<file path="src/rtl/store_pkg.sv">
// Shared encodings for the store path: one-hot size modes, FSM states and
// the mode-to-size decoder used by the lane mask generator.
package store_pkg;

    localparam logic [3:0] MODE_B = 4'b0001;
    localparam logic [3:0] MODE_H = 4'b0010;
    localparam logic [3:0] MODE_W = 4'b0100;
    localparam logic [3:0] MODE_D = 4'b1000;

    typedef enum logic {IDLE, BEAT2} state_t;

    typedef struct packed {
        logic       illegal;
        logic [4:0] size;
    } size_info_t;

    // Modes wider than the datapath are illegal as well as non-one-hot ones.
    function automatic size_info_t mode_to_size(input logic [3:0] mode, input int unsigned lanes);
        size_info_t r;
        r.illegal = 1'b1;
        r.size    = 5'd0;
        case (mode)
            MODE_B:  begin r.illegal = 1'b0; r.size = 5'd1; end
            MODE_H:  begin r.illegal = 1'b0; r.size = 5'd2; end
            MODE_W:  begin r.illegal = 1'b0; r.size = 5'd4; end
            MODE_D:  begin r.illegal = 1'b0; r.size = 5'd8; end
            default: ;
        endcase
        if (32'(r.size) > lanes) begin
            r.illegal = 1'b1;
            r.size    = 5'd0;
        end
        return r;
    endfunction

endpackage

</file>
<file path="src/rtl/store_lane_ctrl_lane_mask_gen.sv">
// Combinational lane decode: byte-enable mask and lane-aligned data spanning
// two words, plus the crossing / misalignment / illegal-mode flags.
module lane_mask_gen
    import store_pkg::*;
#(
    parameter int XLEN  = 32,
    parameter int LANES = XLEN / 8,
    parameter int OFF   = $clog2(LANES)
) (
    input  logic [3:0]         mode,
    input  logic [OFF-1:0]     off,
    input  logic [XLEN-1:0]    data,
    output logic [2*LANES-1:0] mask,
    output logic [2*XLEN-1:0]  shifted,
    output logic               illegal,
    output logic               crossing,
    output logic               misaligned
);

    size_info_t          si;
    logic [2*LANES-1:0]  base;
    logic [2*XLEN-1:0]   data_m;

    assign si = mode_to_size(mode, LANES);

    // Bytes above the store size are zeroed so disabled lanes carry 0.
    always_comb begin
        base   = '0;
        data_m = '0;
        for (int i = 0; i < LANES; i++) begin
            if (5'(i) < si.size) begin
                base[i]          = 1'b1;
                data_m[i*8 +: 8] = data[i*8 +: 8];
            end
        end
    end

    assign mask       = base << off;
    assign shifted    = data_m << {off, 3'b000};
    assign illegal    = si.illegal;
    assign crossing   = (32'(off) + 32'(si.size)) > 32'(LANES);
    assign misaligned = (32'(off) & (32'(si.size) - 32'd1)) != 32'd0;

endmodule

</file>
<file path="src/rtl/store_lane_ctrl.sv">
// Store path to a byte-lane RAM; word-crossing stores take two beats.
// Build option MISALIGN_TRAP_EN traps misaligned stores instead of splitting.
module store_lane_ctrl
    import store_pkg::*;
#(
    parameter int XLEN   = 32,
    parameter int ADDR_W = 16,
    parameter int MODE_W = $clog2(XLEN / 8) + 1
) (
    input  logic                              clk,
    input  logic                              rst_n,
    input  logic                              req_valid,
    output logic                              req_ready,
    input  logic [MODE_W-1:0]                 req_mode,
    input  logic [ADDR_W-1:0]                 req_addr,
    input  logic [XLEN-1:0]                   req_wdata,
    output logic [ADDR_W-$clog2(XLEN/8)-1:0]  ram_addr,
    output logic [XLEN-1:0]                   ram_wdata,
    output logic [XLEN/8-1:0]                 ram_we,
    output logic                              done,
    output logic                              err_mode,
    output logic                              misalign
);

    localparam int LANES = XLEN / 8;
    localparam int OFF   = $clog2(LANES);
    localparam int IW    = ADDR_W - OFF;

`ifdef MISALIGN_TRAP_EN
    localparam bit TRAP = 1'b1;
`else
    localparam bit TRAP = 1'b0;
`endif

    // Handshake: a request is taken on a rising edge with req_valid && req_ready;
    // req_ready is high exactly in IDLE and upstream holds its request while low.
    state_t              state, state_d;
    logic [IW-1:0]       addr_d, b2_addr, b2_addr_d;
    logic [XLEN-1:0]     wdata_d, b2_wdata, b2_wdata_d;
    logic [LANES-1:0]    we_d, b2_we, b2_we_d;
    logic                done_d, err_d, mis_d;

    logic [3:0]          mode4;
    logic [2*LANES-1:0]  mask;
    logic [2*XLEN-1:0]   shifted;
    logic                illegal, crossing, misaligned;
    logic [IW-1:0]       idx;

    assign mode4 = 4'(req_mode);
    assign idx   = req_addr[ADDR_W-1:OFF];

    lane_mask_gen #(.XLEN(XLEN), .LANES(LANES), .OFF(OFF)) u_mask (
        .mode       (mode4),
        .off        (req_addr[OFF-1:0]),
        .data       (req_wdata),
        .mask       (mask),
        .shifted    (shifted),
        .illegal    (illegal),
        .crossing   (crossing),
        .misaligned (misaligned)
    );

    assign req_ready = (state == IDLE);

    always_comb begin
        state_d    = state;
        addr_d     = ram_addr;
        wdata_d    = '0;
        we_d       = '0;
        done_d     = 1'b0;
        err_d      = 1'b0;
        mis_d      = 1'b0;
        b2_addr_d  = b2_addr;
        b2_we_d    = b2_we;
        b2_wdata_d = b2_wdata;
        case (state)
            IDLE: begin
                if (req_valid) begin
                    if (illegal) begin
                        err_d = 1'b1;
                    end else if (TRAP && misaligned) begin
                        mis_d = 1'b1;
                    end else begin
                        addr_d  = idx;
                        we_d    = mask[LANES-1:0];
                        wdata_d = shifted[XLEN-1:0];
                        if (crossing) begin
                            state_d    = BEAT2;
                            b2_addr_d  = idx + 1'b1;
                            b2_we_d    = mask[2*LANES-1:LANES];
                            b2_wdata_d = shifted[2*XLEN-1:XLEN];
                        end else begin
                            done_d = 1'b1;
                        end
                    end
                end
            end
            BEAT2: begin
                addr_d  = b2_addr;
                we_d    = b2_we;
                wdata_d = b2_wdata;
                done_d  = 1'b1;
                state_d = IDLE;
            end
            default: state_d = IDLE;
        endcase
    end

    always_ff @(posedge clk or negedge rst_n) begin
        if (!rst_n) begin
            state     <= IDLE;
            ram_addr  <= '0;
            ram_wdata <= '0;
            ram_we    <= '0;
            done      <= 1'b0;
            err_mode  <= 1'b0;
            misalign  <= 1'b0;
            b2_addr   <= '0;
            b2_we     <= '0;
            b2_wdata  <= '0;
        end else begin
            state     <= state_d;
            ram_addr  <= addr_d;
            ram_wdata <= wdata_d;
            ram_we    <= we_d;
            done      <= done_d;
            err_mode  <= err_d;
            misalign  <= mis_d;
            b2_addr   <= b2_addr_d;
            b2_we     <= b2_we_d;
            b2_wdata  <= b2_wdata_d;
        end
    end

endmodule

</file>
<file path="config.mk">
export PLATFORM = ihp-sg13g2
export DESIGN_NAME = store_lane_ctrl
export DESIGN_NICKNAME = d
export VERILOG_FILES = /design/src/rtl/store_pkg.sv /design/src/rtl/store_lane_ctrl_lane_mask_gen.sv /design/src/rtl/store_lane_ctrl.sv
export SDC_FILE = /design/constraint.sdc
export NUM_CORES = 1
export LEC_CHECK = 0
export ABC_AREA = 1
export BUFFER_PORTS_ARGS = -buffer_cell sg13g2_buf_4
export CAP_MARGIN = 20
export CORE_UTILIZATION = 49
export CTS_CLUSTER_DIAMETER = 40
export DETAILED_ROUTE_END_ITERATION = 7
export GPL_TIMING_DRIVEN = 0
export PLACE_DENSITY = 0.76
export RECOVER_POWER = 25
export SYNTH_ARGS = -nofsm -noshare
export SYNTH_HDL_FRONTEND = slang
export SYNTH_SLANG_ARGS = --single-unit
</file>
<file path="constraint.sdc">
create_clock -name clk -period 1.25 [get_ports clk]
set_clock_uncertainty 0.2 [all_clocks]
set_input_delay 0.0625 -clock clk [delete_from_list [all_inputs] [get_ports clk]]
set_output_delay 0.0625 -clock clk [all_outputs]
set_load 0.05 [all_outputs]
</file>
== After elaboration in Yosys (flattened, before gate mapping) ==
Cells that the tools add are included.

* Word-level logic and storage cells: 58
* Input port bits: 54
* Register bits: 103

* Order comparisons: 6
* Eq/ne operators: 5
* Multiplexer cells: 30
* Add/sub/neg operators: 2
* Shift operators: 2
* Bitwise gates (word level): 2
* Reductions and logical operators: 2

{| class="wikitable"
|+ Operators with widths
! cell !! count
|-
| 32-bit two-way mux || 2
|-
| 32-bit case mux with 2 select lines || 1
|-
| 32-bit by 5-bit left shift with 64-bit output || 1
|-
| 32-bit by 3-bit > comparator with 1-bit output (second input constant) || 1
|-
| 8-bit two-way mux || 4
|-
| 14-bit two-way mux || 2
|-
| 14-bit case mux with 2 select lines || 1
|-
| 6-bit case mux with 3 select lines || 1
|-
| 14-bit by 1-bit adder with 14-bit output (second input constant) || 1
|-
| 1-bit two-way mux || 13
|-
| 1-bit by 5-bit less-than comparator with 1-bit output (first input constant) || 2
|-
| 2-bit by 5-bit less-than comparator with 1-bit output (first input constant) || 2
|-
| 4-bit two-way mux || 2
|-
| 4-bit case mux with 2 select lines || 1
|-
| 4-bit by 2-bit left shift with 8-bit output || 1
|-
| 2-bit by 5-bit adder with 6-bit output || 1
|-
| 6-bit two-way mux || 1
|-
| 5-bit by 3-bit > comparator with 1-bit output (second input constant) || 1
|-
| 2-bit inequality test (second input constant) || 2
|-
| 1-bit case mux with 2 select lines || 2
|-
| 4-bit AND reduction || 1
|-
| 3-bit by 1-bit equality test with 1-bit output (second input constant) || 1
|-
| 3-bit by 2-bit equality test with 1-bit output (second input constant) || 1
|-
| 3-bit equality test (second input constant) || 1
|-
| 2 further kinds || 3
|}

== Depth between registers and ports, before layout ==
Gate-level depths: netlist of the first run.

* Depth after elaboration: 10
* Mapped depth: 12
* Mapped depth without buffers: 10

== By module ==
A second synthesis of the first run with hierarchy kept.

* Cells, all modules: 709
* Area total of the unflattened synthesis: 10028.2 um^2

{| class="wikitable"
|+ By module, submodules not included
! module !! area an instance (um^2) !! times used !! cells each
|-
| store_lane_ctrl || 7834.6 || 1 || 443
|-
| lane_mask_gen || 2193.6 || 1 || 266
|}

== Least setup slack after synthesis of the first run ==
No wires, ideal clock.

* Path kind: input to register
* Start point: input port req_addr[5]
* End point: register b2_addr[12]
* Setup slack: -0.059 ns
* Stages: 10
* Required time: 0.924 ns
* Arrival time: 0.982 ns
* Cells stage by stage: inv_1 > nor3_2 > nand3_1 > nor3_2 > nand3_1 > nor3_2 > inv_1 > nand2_1 > nand3_1 > o21ai_1

* Longest elaborated chain between the ends: 1

{| class="wikitable"
|+ Ends and longest elaborated chain
! what !! line !! text
|-
| start: declaration || store_lane_ctrl.sv:15 || <nowiki>input logic [ADDR_W-1:0] req_addr,</nowiki>
|-
| 14-bit by 1-bit adder with 14-bit output || store_lane_ctrl.sv:89 || <nowiki>b2_addr_d = idx + 1'b1;</nowiki>
|-
| end signal: assignment || store_lane_ctrl.sv:129 || <nowiki>b2_addr <= b2_addr_d;</nowiki>
|-
| end: declaration || store_lane_ctrl.sv:38 || <nowiki>logic [IW-1:0] addr_d, b2_addr, b2_addr_d;</nowiki>
|}

No other way between the ends.
A chain may end at the register's enable or synchronous reset.

== Final worst setup path of the first run ==
* Start point: input port req_mode[2]
* End point: register b2_wdata[23]

* Longest elaborated chain between the ends: 7
* Elaborated cells between the ends (all ways): 19
* Those cells by class: 1 x add/sub; 6 x order compare; 3 x eq/ne; 1 x shift; 6 x mux; 1 x bitwise; 1 x reduce/logical

{| class="wikitable"
|+ Ends and longest elaborated chain
! what !! line !! text
|-
| start: declaration || store_lane_ctrl.sv:14 || <nowiki>input logic [MODE_W-1:0] req_mode,</nowiki>
|-
| 3-bit equality test, or another cell as far along || store_pkg.sv:22 || <nowiki>case (mode)</nowiki>
|-
| 6-bit case mux with 3 select lines (*) || store_pkg.sv:22 ||
|-
| 5-bit by 3-bit > comparator with 1-bit output || store_pkg.sv:29 || <nowiki>if (32'(r.size) > lanes) begin</nowiki>
|-
| 6-bit two-way mux (*) || store_pkg.sv:29 ||
|-
| 2-bit by 5-bit adder with 6-bit output, or another cell as far along || store_lane_ctrl_lane_mask_gen.sv:41 || <nowiki>assign crossing = (32'(off) + 32'(si.size)) > 32'(LANES);</nowiki>
|-
| 32-bit by 3-bit > comparator with 1-bit output or 8-bit two-way mux (tied branches) || store_lane_ctrl_lane_mask_gen.sv:41, store_lane_ctrl_lane_mask_gen.sv:31 ||
|-
| 4-bit AND reduction (no source line) or 32-bit by 5-bit left shift with 64-bit output (tied branches) || n/a ||
|-
| end signal: assignment || store_lane_ctrl.sv:131 || <nowiki>b2_wdata <= b2_wdata_d;</nowiki>
|-
| end: declaration || store_lane_ctrl.sv:39 || <nowiki>logic [XLEN-1:0] wdata_d, b2_wdata, b2_wdata_d;</nowiki>
|}

Mark *: on every way between the ends. The rest lies on a longest branch, timed or not.

==> metrics.yaml, run 1 <==
status:
  status: "complete, but fails checks"
  violations: "fanout limit, setup timing"
power_and_ir_drop:
  comb_power_share_pct: 18.0
  cellPowerDensity_nw_per_um2: 623.9
  peakVddDrop_uv: 16190
  switchingPower_mw: 1.618
  p_leak_nw: 350.6
  pwr-share-seq_pct: 60.2
  p_int_mw: 6.247
  p_clk_share_pct: 21.8
  swShare_pct: 20.57
logic_synthesis:
  synth_top_cell_by_area: "dfrbpq_1"
  ys_types: 26
  yosys.area.top_type_share_pct: 55.84
  yosys-top-cells-count: "nand2_1, dfrbpq_1, o21ai_1, inv_1, a21oi_1"
  synth_area_um2: 8246
  syn_inst: 524
  avgSynthCellArea_um2: 15.74
  synth_area_leaders: "dfrbpq_1, o21ai_1, nand2_1"
  seq_area_frac_synth_pct: 55.84
  synthFlopType: "dfrbpq_1"
  ys_warn_count: 1
  synth_nets: 578
  synth.most_common_cell: "nand2_1"
  ys_ff_latch: 94
sta:
  tightest_slew_ps: 244.2
  min_period_over_period_pct: 104.5
  hold_viol: 0
  finalSetupViolations: 8
  post-route-min-period_ps: 1307
  rsz0062_at_grt: "yes"
  setup_slack_ps: -56.76
  slew_viol_final: 0
  worst_slew_margin_rel_pct: 90.26
  max_freq_ghz: 0.7653
  drv_fanout: 1
cells_and_area:
  final_area_um2: 12610
  fin_nets: 862
  final_util_pct: 78.27
  drive_gt1_share_pct: 25.12
  diodes: 0
  fin_cells: 808
  areaGrowthSynthToFinish_pct: 52.87
detailed_routing:
  drt_wl_total_um: 23450
  via_per_inst: 6.125
  via_count: 4949
  wl_per_cell_um: 29.03
  drc_errors: 0
  ant_nets: 0
  dr.pass1.iters: 5
  drtIter0Drc: 447
critical_path:
  cpPeakStageDelay_ps: 130
  rr_worst_depth: 8
  worstSetupStartpoint: "req_mode[2]"
  cp_cell_sequence: "buf_8 > inv_4 > nor3_2 > inv_2 > nor2_2 > buf_8 > a21o_1 > nand3_1 > buf_2 > nor2b_2 > buf_8 > nand2_2 > buf_1 > o21ai_1"
  reg2reg_to: "b2_wdata[23]$_DFFE_PN0P_"
  crit_path_end: "b2_wdata[23]$_DFFE_PN0P_"
  cp.depth: 14
  rr_startpoint: "state$_DFF_PN0_"
  cpMostUsedCell: "buf_8"
  crit_type: "in -> reg"
  rrSetupSlack_ps: -20
  cp.buffers_inverters: 7
  path_max_fanout: 5
  crit_slowest_cell: "nor3_2"
  cp-start-kind: "input port"
  endpoint_kind: "flop"
  cp_data_arrival_time_ps: 1300
  crit_family: "buffers and inverters"
  worstPathRequired_ps: 1250
placement:
  portBuffers: 105
  placed_area_um2: 10160
  dp.cells: 676
  dp_hpwl_um: 15760
  gp_congestion: 0.5110
global_routing:
  grt_busiest_layer: "Metal2"
  grt_pass1_wl_um: 33110
  antenna_found_initial: 0
  metal3_usage_pct: 16.42
  grt_max_degree: 17
  grt_overflow: 0
  grt.total_usage_pct: 11.08
  grt_pass1_vias: 4684
  grt_use_metal2_pct: 28.63
  grt.metal4_usage_pct: 0.6929
clocking:
  cts_buffers: 17
  cts_root_buf: "buf_4"
  clk_latency_ps: 350
  cts_tree: "built"
  cts.sinks: 94
  clockBufferDepth: 2
  h-tree-depth: 4
  clkTransAtPathRegs_ps: 40
floorplanning:
  die_h_um: 164.7
  die_w_um: 164.7
  design.die.area_um2: 27140
  io_pins: 108
  nWellTaps: 0
  core-area_um2: 16110
  num_rows: 33
  start_util_pct: 51.20
job:
  cap_violations: 0
hold_path:
  hold_class: "in -> reg"
[timing repair]
action	in CTS	in global routing
hold endpoints to repair	91	18
endpoints found under the setup margin	92	77
pin swaps	11	26
hold buffers	59	14
setup buffers	15	28
gates resized for setup	65	39
[registers in the layout, summed over array words and instances, names as in the netlist]
signal / flops
b2_wdata: 24
ram_addr: 14
b2_addr: 14
done: 1
state: 1
ram_we: 4
b2_we: 3
err_mode: 1
ram_wdata: 32
[cells in the final DEF (no fill, tap or decap)]
cell type,n
nand3_1,26
dlygate4sd2_1,1
buf_8,34
nand2_2,11
a21o_1,12
nand2_1,95
nor2b_2,1
a21oi_1,43
dfrbpq_2,1
o21ai_1,84
and2_1,1
nor2b_1,3
nand3b_1,1
nand2b_1,17
buf_1,75
nor2_1,11
buf_4,113
inv_2,8
nor3_1,1
a21oi_2,2
mux2_1,11
xnor2_1,3
dfrbpq_1,93
tielo,1
nor2_2,7
dlygate4sd3_1,71
buf_16,5
buf_2,12
inv_1,56
inv_4,3
nor3_2,6
[worst min-delay path by stage]
stage               slack (ps)  cells after the start         from                      end
detailed placement          50                      2  req_addr[2]   b2_addr[0]$_DFFE_PN0P_
CTS                       -310                      2  req_addr[2]   b2_addr[0]$_DFFE_PN0P_
floorplan                  -60                      1  req_addr[2]   b2_addr[0]$_DFFE_PN0P_
global route                 2                      6  req_addr[0]  ram_wdata[18]$_DFF_PN0_
global placement            40                      2  req_addr[2]   b2_addr[0]$_DFFE_PN0P_
finish                      10                      5  req_addr[2]   b2_addr[2]$_DFFE_PN0P_
[cell families (layout without fill, tap and decap cells)]
| family | count (synthesis) | count (layout) | share of synthesized area (%) |
|---|---|---|---|
| muxes | 11 | 11 | 2.420 |
| xor gates and xnor gates | 3 | 3 | 0.5281 |
| AOI/OAI and AO/OA | 141 | 141 | 16.11 |
| buffers and inverters | 94 | 378 | 7.239 |
| and+or+nand+nor | 180 | 180 | 17.78 |
| DFF | 94 | 94 | 55.84 |
| other | 1 | 1 | 0.08801 |
[stage by stage]
| step | TNS (ps) | worst slack (ps) | hold WS (ps) | power (mW) |
|---|---|---|---|---|
| finish | -119.4 | -56.76 | 14.05 | 7.865 |
| global route | -1089 | -115.7 | 2.025 | 8.114 |
| CTS | 0 | 2.056 | -305.3 | 7.773 |
| detailed placement | -53150 | -840.6 | 50.54 | 5.912 |
| global placement | -19360 | -315.9 | 36.96 | 5.845 |
| floorplan | -209.6 | -47.65 | -56.11 | 5.400 |
[layout make-up]
cell class | instances | area [µm²]
sequential | 94 | 4607
timing repair buffer | 266 | 3738
fill | 603 | 3500
multi-input combinational | 335 | 3101
clock buffer | 17 | 391.9
inverter | 65 | 384.7
buffer | 28 | 366.5
clock inverter | 2 | 10.89
tie | 1 | 7.258
[worst register-to-register path: stages (launching register included)]
cell	delay [ps]
dfrbpq_2	200
inv_4	40
nand3_1	80
buf_2	120
nor2b_2	90
buf_8	100
nand2_2	70
buf_1	110
o21ai_1	130
[layer usage]
layer	wire length, µm	vias to the layer above
Metal1	-	2343
Metal2	11670	2250
Metal3	9609	345
Metal4	2120	11
Metal5	59	-
[power by group through the flow]
stage | clock, mW | sequential, mW | combinational, mW
6_report | 1.71 | 4.74 | 1.42
4_1_cts | 1.72 | 4.73 | 1.32
2_1_floorplan | 0 | 5.00 | 0.399
3_3_place_gp | 0 | 4.77 | 1.08
5_1_grt | 1.84 | 4.76 | 1.51
3_5_place_dp | 0 | 4.77 | 1.14
(Power assumes the default switching activity.)
==> run 2: changes to the inputs <==
- PLACE_DENSITY: 0.76 -> 0.86
==> run 2 against run 1 <==
Effect of this change: the run still ends with fanout limit, setup timing unresolved; combinational power hardly changed; routed wire length up 12%; sequential power is essentially flat; largest power group unchanged; non-clock buffer count rose by 9; final cell count is 1.1% higher; total power grew 0.92%; first-iteration DRC count is 20% higher.
==> metrics.yaml, run 2 (synthesized netlist as in run 1, its figures left out) <==
status:
  status: "complete, but fails checks"
  violations: "fanout limit, setup timing"
power_and_ir_drop:
  p_leak_nw: 365.8  # +4.3%
  cellPowerDensity_nw_per_um2: 627.3  # +0.54%
  peakVddDrop_uv: 10520  # -35%
  switchingPower_mw: 1.693  # +4.7%
  power_mw: 7.937  # +0.92%
  p_int_mw: 6.244  # about the same
  comb_power_share_pct: 18.3  # +0.3 points
  swShare_pct: 21.33  # +0.76 points
  pwr-share-seq_pct: 59.8  # -0.4 points
  p_clk_share_pct: 21.9  # about the same
hold_path:
  holdPathStages: 6  # +1
  hold_class: "in -> reg"
  holdCritStartpoint: "req_addr[6]"
floorplanning:
  nWellTaps: 0  # unchanged
  design.die.area_um2: 27140  # unchanged
  start_util_pct: 51.20  # unchanged
  die_h_um: 164.7  # unchanged
  num_rows: 33  # unchanged
  io_pins: 108  # unchanged
  core-area_um2: 16110  # unchanged
  die_w_um: 164.7  # unchanged
cells_and_area:
  largest_reg_flops: 32  # unchanged
  areaGrowthSynthToFinish_pct: 53.44
  diodes: 0  # unchanged
  final_common_cell: "buf_4"
  fin_nets: 871  # +1.0%
  regMostFlops: "ram_wdata"
  drive_gt1_share_pct: 23.50  # -1.6 points
  final_area_um2: 12650  # +0.37%
  fin_cells: 817  # +1.1%
  final_cell_mix: "buf_4, nand2_1, dfrbpq_1"
  reg_top3: "ram_wdata x32, b2_wdata x24"
critical_path:
  cp_cell_sequence: "buf_8 > nor2_2 > nor2_2 > nand2_2 > inv_4 > buf_16 > a21oi_2 > inv_1 > buf_1 > nand3_1 > buf_2 > buf_8 > nand2b_1 > o21ai_1"
  worstPathRequired_ps: 1240  # about the same
  worstSetupStartpoint: "req_mode[1]"
  cp_data_arrival_time_ps: 1380  # +80 ps
  cp.buffers_inverters: 7  # unchanged
  crit_slowest_cell: "buf_1"
  rr_startpoint: "state$_DFF_PN0_"
  crit_type: "in -> reg"
  endpoint_kind: "flop"
  cp.depth: 14  # unchanged
  path_max_fanout: 8  # +3
  rr_worst_depth: 8  # unchanged
  cp-start-kind: "input port"
  cpPeakStageDelay_ps: 230  # +100 ps
  crit_family: "buffers and inverters"
clocking:
  cts.sinks: 94  # unchanged
  cts_buffers: 17  # unchanged
  clkTransAtPathRegs_ps: 40  # about the same
  clk_latency_ps: 340  # about the same
  h-tree-depth: 4  # unchanged
  cts_root_buf: "buf_4"
  cts_tree: "built"
  clockBufferDepth: 2  # unchanged
global_routing:
  grt_max_degree: 17  # unchanged
  antenna_found_initial: 0  # unchanged
  grt_pass1_wl_um: 35420  # +7.0%
  grt_pass1_vias: 4860  # +3.8%
  grt_overflow: 0  # unchanged
  grt.total_usage_pct: 11.91  # +0.82 points
sta:
  setup_slack_ps: -139.5  # -82.72 ps
  finalSetupViolations: 42  # +34
  rsz0062_at_grt: "yes"
  drv_fanout: 1  # unchanged
  worst_slew_margin_rel_pct: 89.14  # -1.1 points
  min_period_over_period_pct: 111.2  # +6.6 points
  hold_viol: 0  # unchanged
  timing.hold.ws_ps: 3.607  # -10.44 ps
  tightest_slew_ps: 272.2  # +27.94 ps
  slew_viol_final: 0  # unchanged
  fin_setup_tns_ps: -2124  # -2004 ps
  post-route-min-period_ps: 1389  # +82.72 ps
  max_freq_ghz: 0.7197  # -6.0%
detailed_routing:
  drtIter0Drc: 538  # +20%
  drc_errors: 0  # unchanged
  drt_wl_total_um: 26230  # +12%
  ant_nets: 0  # unchanged
  wl_per_cell_um: 32.10  # +11%
  dr.pass1.iters: 5  # unchanged
  via_per_inst: 6.506  # +6.2%
  via_count: 5315  # +7.4%
placement:
  gp_congestion: 0.5180  # +1.4%
  placed_area_um2: 10170  # +0.14%
  dp.cells: 678  # +0.30%
  portBuffers: 105  # unchanged
  dp_hpwl_um: 15910  # +0.94%
job:
  cap_violations: 0  # unchanged
[run 2: cell count changes in the layout (fill, tap and decap cells not counted), sizes merged]
cell / delta
dlygate4sd2: +2
buf: +7
[run 2: path summary, 6_finish.rpt]
check	to	slack, ps
worst max register to register	ram_wdata[4]$_DFF_PN0_	-90
worst min register to register	b2_wdata[16]$_DFFE_PN0P_	100
max in group asynchronous	b2_wdata[15]$_DFFE_PN0P_	80
worst max-delay path	ram_wdata[4]$_DFF_PN0_	-140
worst min-delay path	b2_addr[7]$_DFFE_PN0P_	4
min in group asynchronous	ram_wdata[3]$_DFF_PN0_	260
[run 2: repair_timing]
action                                  CTS  global route
endpoints found under the setup margin   89            82
hold endpoints to repair                 91            16
resized for setup                        62            33
gates cloned                              0             0
hold buffers                             69             9
setup buffers                            14            39
pin swaps                                 5            31
[run 2: worst min-delay path, stage by stage]
cell and delay, ps:
buf_4 60, nand3_1 80, buf_1 100, nor2_2 40
xnor2_1 80, o21ai_1 80
[run 2: area by class of cell]
cell class,count,area [µm²]
tie,1,7.258
multi-input combinational,335,3101
clock buffer,17,391.9
sequential,94,4607
clock inverter,2,10.89
buffer,28,315.7
fill,520,3453
timing repair buffer,275,3837
inverter,65,382.8
[run 2: layer usage]
layer / vias to the layer above / global-route usage, % / routed length (µm) / part of all wire (%)
Metal5: - / 0.1202 / 49 / 0.19
Metal4: 12 / 1.673 / 3555 / 14
Metal3: 475 / 16.54 / 10450 / 40
Metal2: 2456 / 31.10 / 12170 / 46
Metal1: 2372 / - / - / -
[run 2: power groups by stage]
stage	sequential [mW]	clock, mW	combinational, mW
finish	4.75	1.74	1.45
global route	4.77	1.86	1.54
CTS	4.74	1.74	1.34
detailed placement	4.78	0	1.15
global placement	4.76	0	1.08
floorplan	5.00	0	0.399
[run 2: through the flow]
stage / utilization, % / setup slack, ps
after CTS: 75.46 / -7.589
after floorplan: - / -47.65
after detailed placement: 63.15 / -854.4
after global placement: 60.94 / -300.3
after global routing: 78.56 / -178.5
final: 78.56 / -139.5
==> run 3: changes to the inputs <==
- CORE_ASPECT_RATIO: not set -> 0.9
==> run 3 against run 2 <==
Effect of this change: the flow still finishes with violations (fanout limit, setup timing); final cell count is 1.1% lower; total power is 2.0% higher; count of clock-buffer cells in the layout stayed put; routed wire length is 18% higher; maximum frequency is 0.27% lower; register-to-register slack better by 20 ps; setup slack worse by 3.8 ps; non-clock buffer count is 9 lower; first-iteration DRC count is 57% higher; via count is 9.0% higher.
==> metrics.yaml, run 3 (synthesized netlist as in run 1, its figures left out) <==
placement:
  gp_congestion: 0.5117  # -1.2%
  portBuffers: 105  # unchanged
  dp_hpwl_um: 16660  # +4.7%
  place_ws_ps: -895.1  # -40.73 ps
global_routing:
  grt_overflow: 0  # unchanged
  grt_pass1_wl_um: 39940  # +13%
  grt_max_degree: 17  # unchanged
  antenna_found_initial: 0  # unchanged
  grt_pass1_vias: 5270  # +8.4%
  grt.total_usage_pct: 13.43  # +1.5 points
cells_and_area:
  largest_reg_flops: 32  # unchanged
  fillers: 544  # +4.6%
  areaGrowthSynthToFinish_pct: 54.39
  multi_input_area_um2: 3128  # +0.88%
  final_common_cell: "buf_4"
  final_cell_mix: "buf_4, nand2_1, dfrbpq_1"
  regMostFlops: "ram_wdata"
  diodes: 0  # unchanged
  fin_nets: 862  # -1.0%
  drive_gt1_share_pct: 25.99  # +2.5 points
  regArea_um2: 4607  # unchanged
  reg_top3: "ram_wdata x32, b2_wdata x24"
floorplanning:
  start_util_pct: 50.01  # -1.2 points
  design.die.area_um2: 27150  # about the same
  die_h_um: 158.1  # -4.0%
  die_w_um: 171.7  # +4.3%
  num_rows: 32  # -3.0%
  io_pins: 108  # unchanged
  core-area_um2: 16490  # +2.4%
  nWellTaps: 0  # unchanged
critical_path:
  crit_type: "in -> reg"
  rr_worst_depth: 8  # unchanged
  cp_data_arrival_time_ps: 1370  # about the same
  endpoint_kind: "flop"
  worstPathRequired_ps: 1230  # about the same
  path_max_fanout: 8  # unchanged
  cp-start-kind: "input port"
detailed_routing:
  wl_metal4_um: 5975  # +68%
  metal2_length_um: 13140  # +8.0%
  via_count: 5792  # +9.0%
  drc_errors: 0  # unchanged
  ant_nets: 0  # unchanged
  dr.pass1.iters: 5  # unchanged
  drtIter0Drc: 842  # +57%
  wl_per_cell_um: 38.34  # +19%
  wl_metal3_um: 11440  # +9.5%
  via_per_inst: 7.168  # +10%
  drt_wl_total_um: 30980  # +18%
power_and_ir_drop:
  peakVddDrop_uv: 9834  # -6.5%
  cellPowerDensity_nw_per_um2: 636.1  # +1.4%
  p_leak_nw: 389.5  # +6.5%
clocking:
  cts_buffers: 17  # unchanged
  clkTransAtPathRegs_ps: 40  # about the same
  h-tree-depth: 4  # unchanged
  cts.sinks: 94  # unchanged
  cts_root_buf: "buf_4"
  clockBufferDepth: 2  # unchanged
  clk_latency_ps: 350  # about the same
  cts_tree: "built"
status:
  status: "complete, but fails checks"
  violations: "fanout limit, setup timing"
sta:
  hold_viol: 0  # unchanged
  timing.hold.ws_ps: 32.48  # +28.87 ps
  min_period_over_period_pct: 111.5  # +0.30 points
  tightest_slew_ps: 262.0  # -10.20 ps
  finalSetupViolations: 50  # +19%
  post-route-min-period_ps: 1393  # +3.784 ps
  worst_slew_margin_rel_pct: 89.55  # +0.41 points
  slew_viol_final: 0  # unchanged
  setup_slack_ps: -143.3  # -3.784 ps
  drv_fanout: 1  # unchanged
  rsz0062_at_grt: "yes"
  max_freq_ghz: 0.7177  # -0.27%
hold_path:
  hold_class: "in -> reg"
  holdPathStages: 7  # +1
job:
  cap_violations: 0  # unchanged
-- run 3: cell count changes in the layout (fill, tap and decap cells not counted), sizes merged --
| cell | before | now |
|---|---|---|
| buf | 246 | 242 |
| dlygate4sd2 | 3 | 0 |
| dlygate4sd3 | 71 | 69 |
-- run 3: path summary, 6_finish.rpt --
kind	from	slack (ps)	endpoint
max	req_mode[2]	-140	b2_addr[5]$_DFFE_PN0P_
min	req_addr[1]	30	b2_wdata[14]$_DFFE_PN0P_
max reg2reg	state$_DFF_PN0_	-70	b2_addr[5]$_DFFE_PN0P_
min reg2reg	b2_wdata[10]$_DFFE_PN0P_	100	b2_wdata[10]$_DFFE_PN0P_
max in group asynchronous	rst_n	330	b2_wdata[13]$_DFFE_PN0P_
min in group asynchronous	rst_n	110	b2_addr[1]$_DFFE_PN0P_
-- run 3: where the power goes --
group	internal, mW	switching [mW]
clock	0.972	0.833
combinational	0.653	0.865
sequential	4.62	0.157
-- run 3: layout make-up --
type | count | area share, %
Sequential cell | 94 | 36.18
Clock buffer | 17 | 3.078
Multi-Input combinational cell | 335 | 24.57
Clock inverter | 2 | 0.08551
Tie cell | 1 | 0.05700
Inverter | 65 | 3.064
Timing Repair Buffer | 265 | 29.78
Buffer | 29 | 3.178
-- run 3: what timing repair did --
item,4_1_cts,5_1_grt
setup endpoints to repair,91,86
hold endpoints to repair,94,7
hold buffers,64,7
resized for setup,78,55
pin swaps,11,39
setup buffers,22,26
-- run 3: per-layer routing --
layer | vias to the layer above | global-route usage (%) | part of all wire (%)
Metal3 | 720 | 18.57 | 37
Metal5 | - | 0 | 1.3
Metal2 | 2680 | 34.44 | 42
Metal4 | 53 | 2.934 | 19
Metal1 | 2339 | - | -
-- run 3: worst max-delay path: stages --
cell     delay (ps)
buf_16           50
inv_4            20
nor3_2          160
inv_2            70
nor2_2           90
buf_8            90
a21o_1           90
nand3_1         110
buf_4           120
buf_8            90
buf_16           80
buf_16           70
buf_16           70
a21oi_1         170
-- run 3: per-stage QoR --
stage / power [mW] / cells / TNS, ps / util, % / cell area (µm²)
floorplan: 5.400 / 524 / -209.6 / - / 8292
global placement: 5.837 / 629 / -18040 / 59.53 / 9816
detailed placement: 5.922 / 677 / -56060 / 61.64 / 10160
CTS: 7.798 / 782 / -30.28 / 74.01 / 12200
global route: 8.283 / 808 / -5077 / 77.21 / 12730
finish: 8.099 / 808 / -2583 / 77.21 / 12730
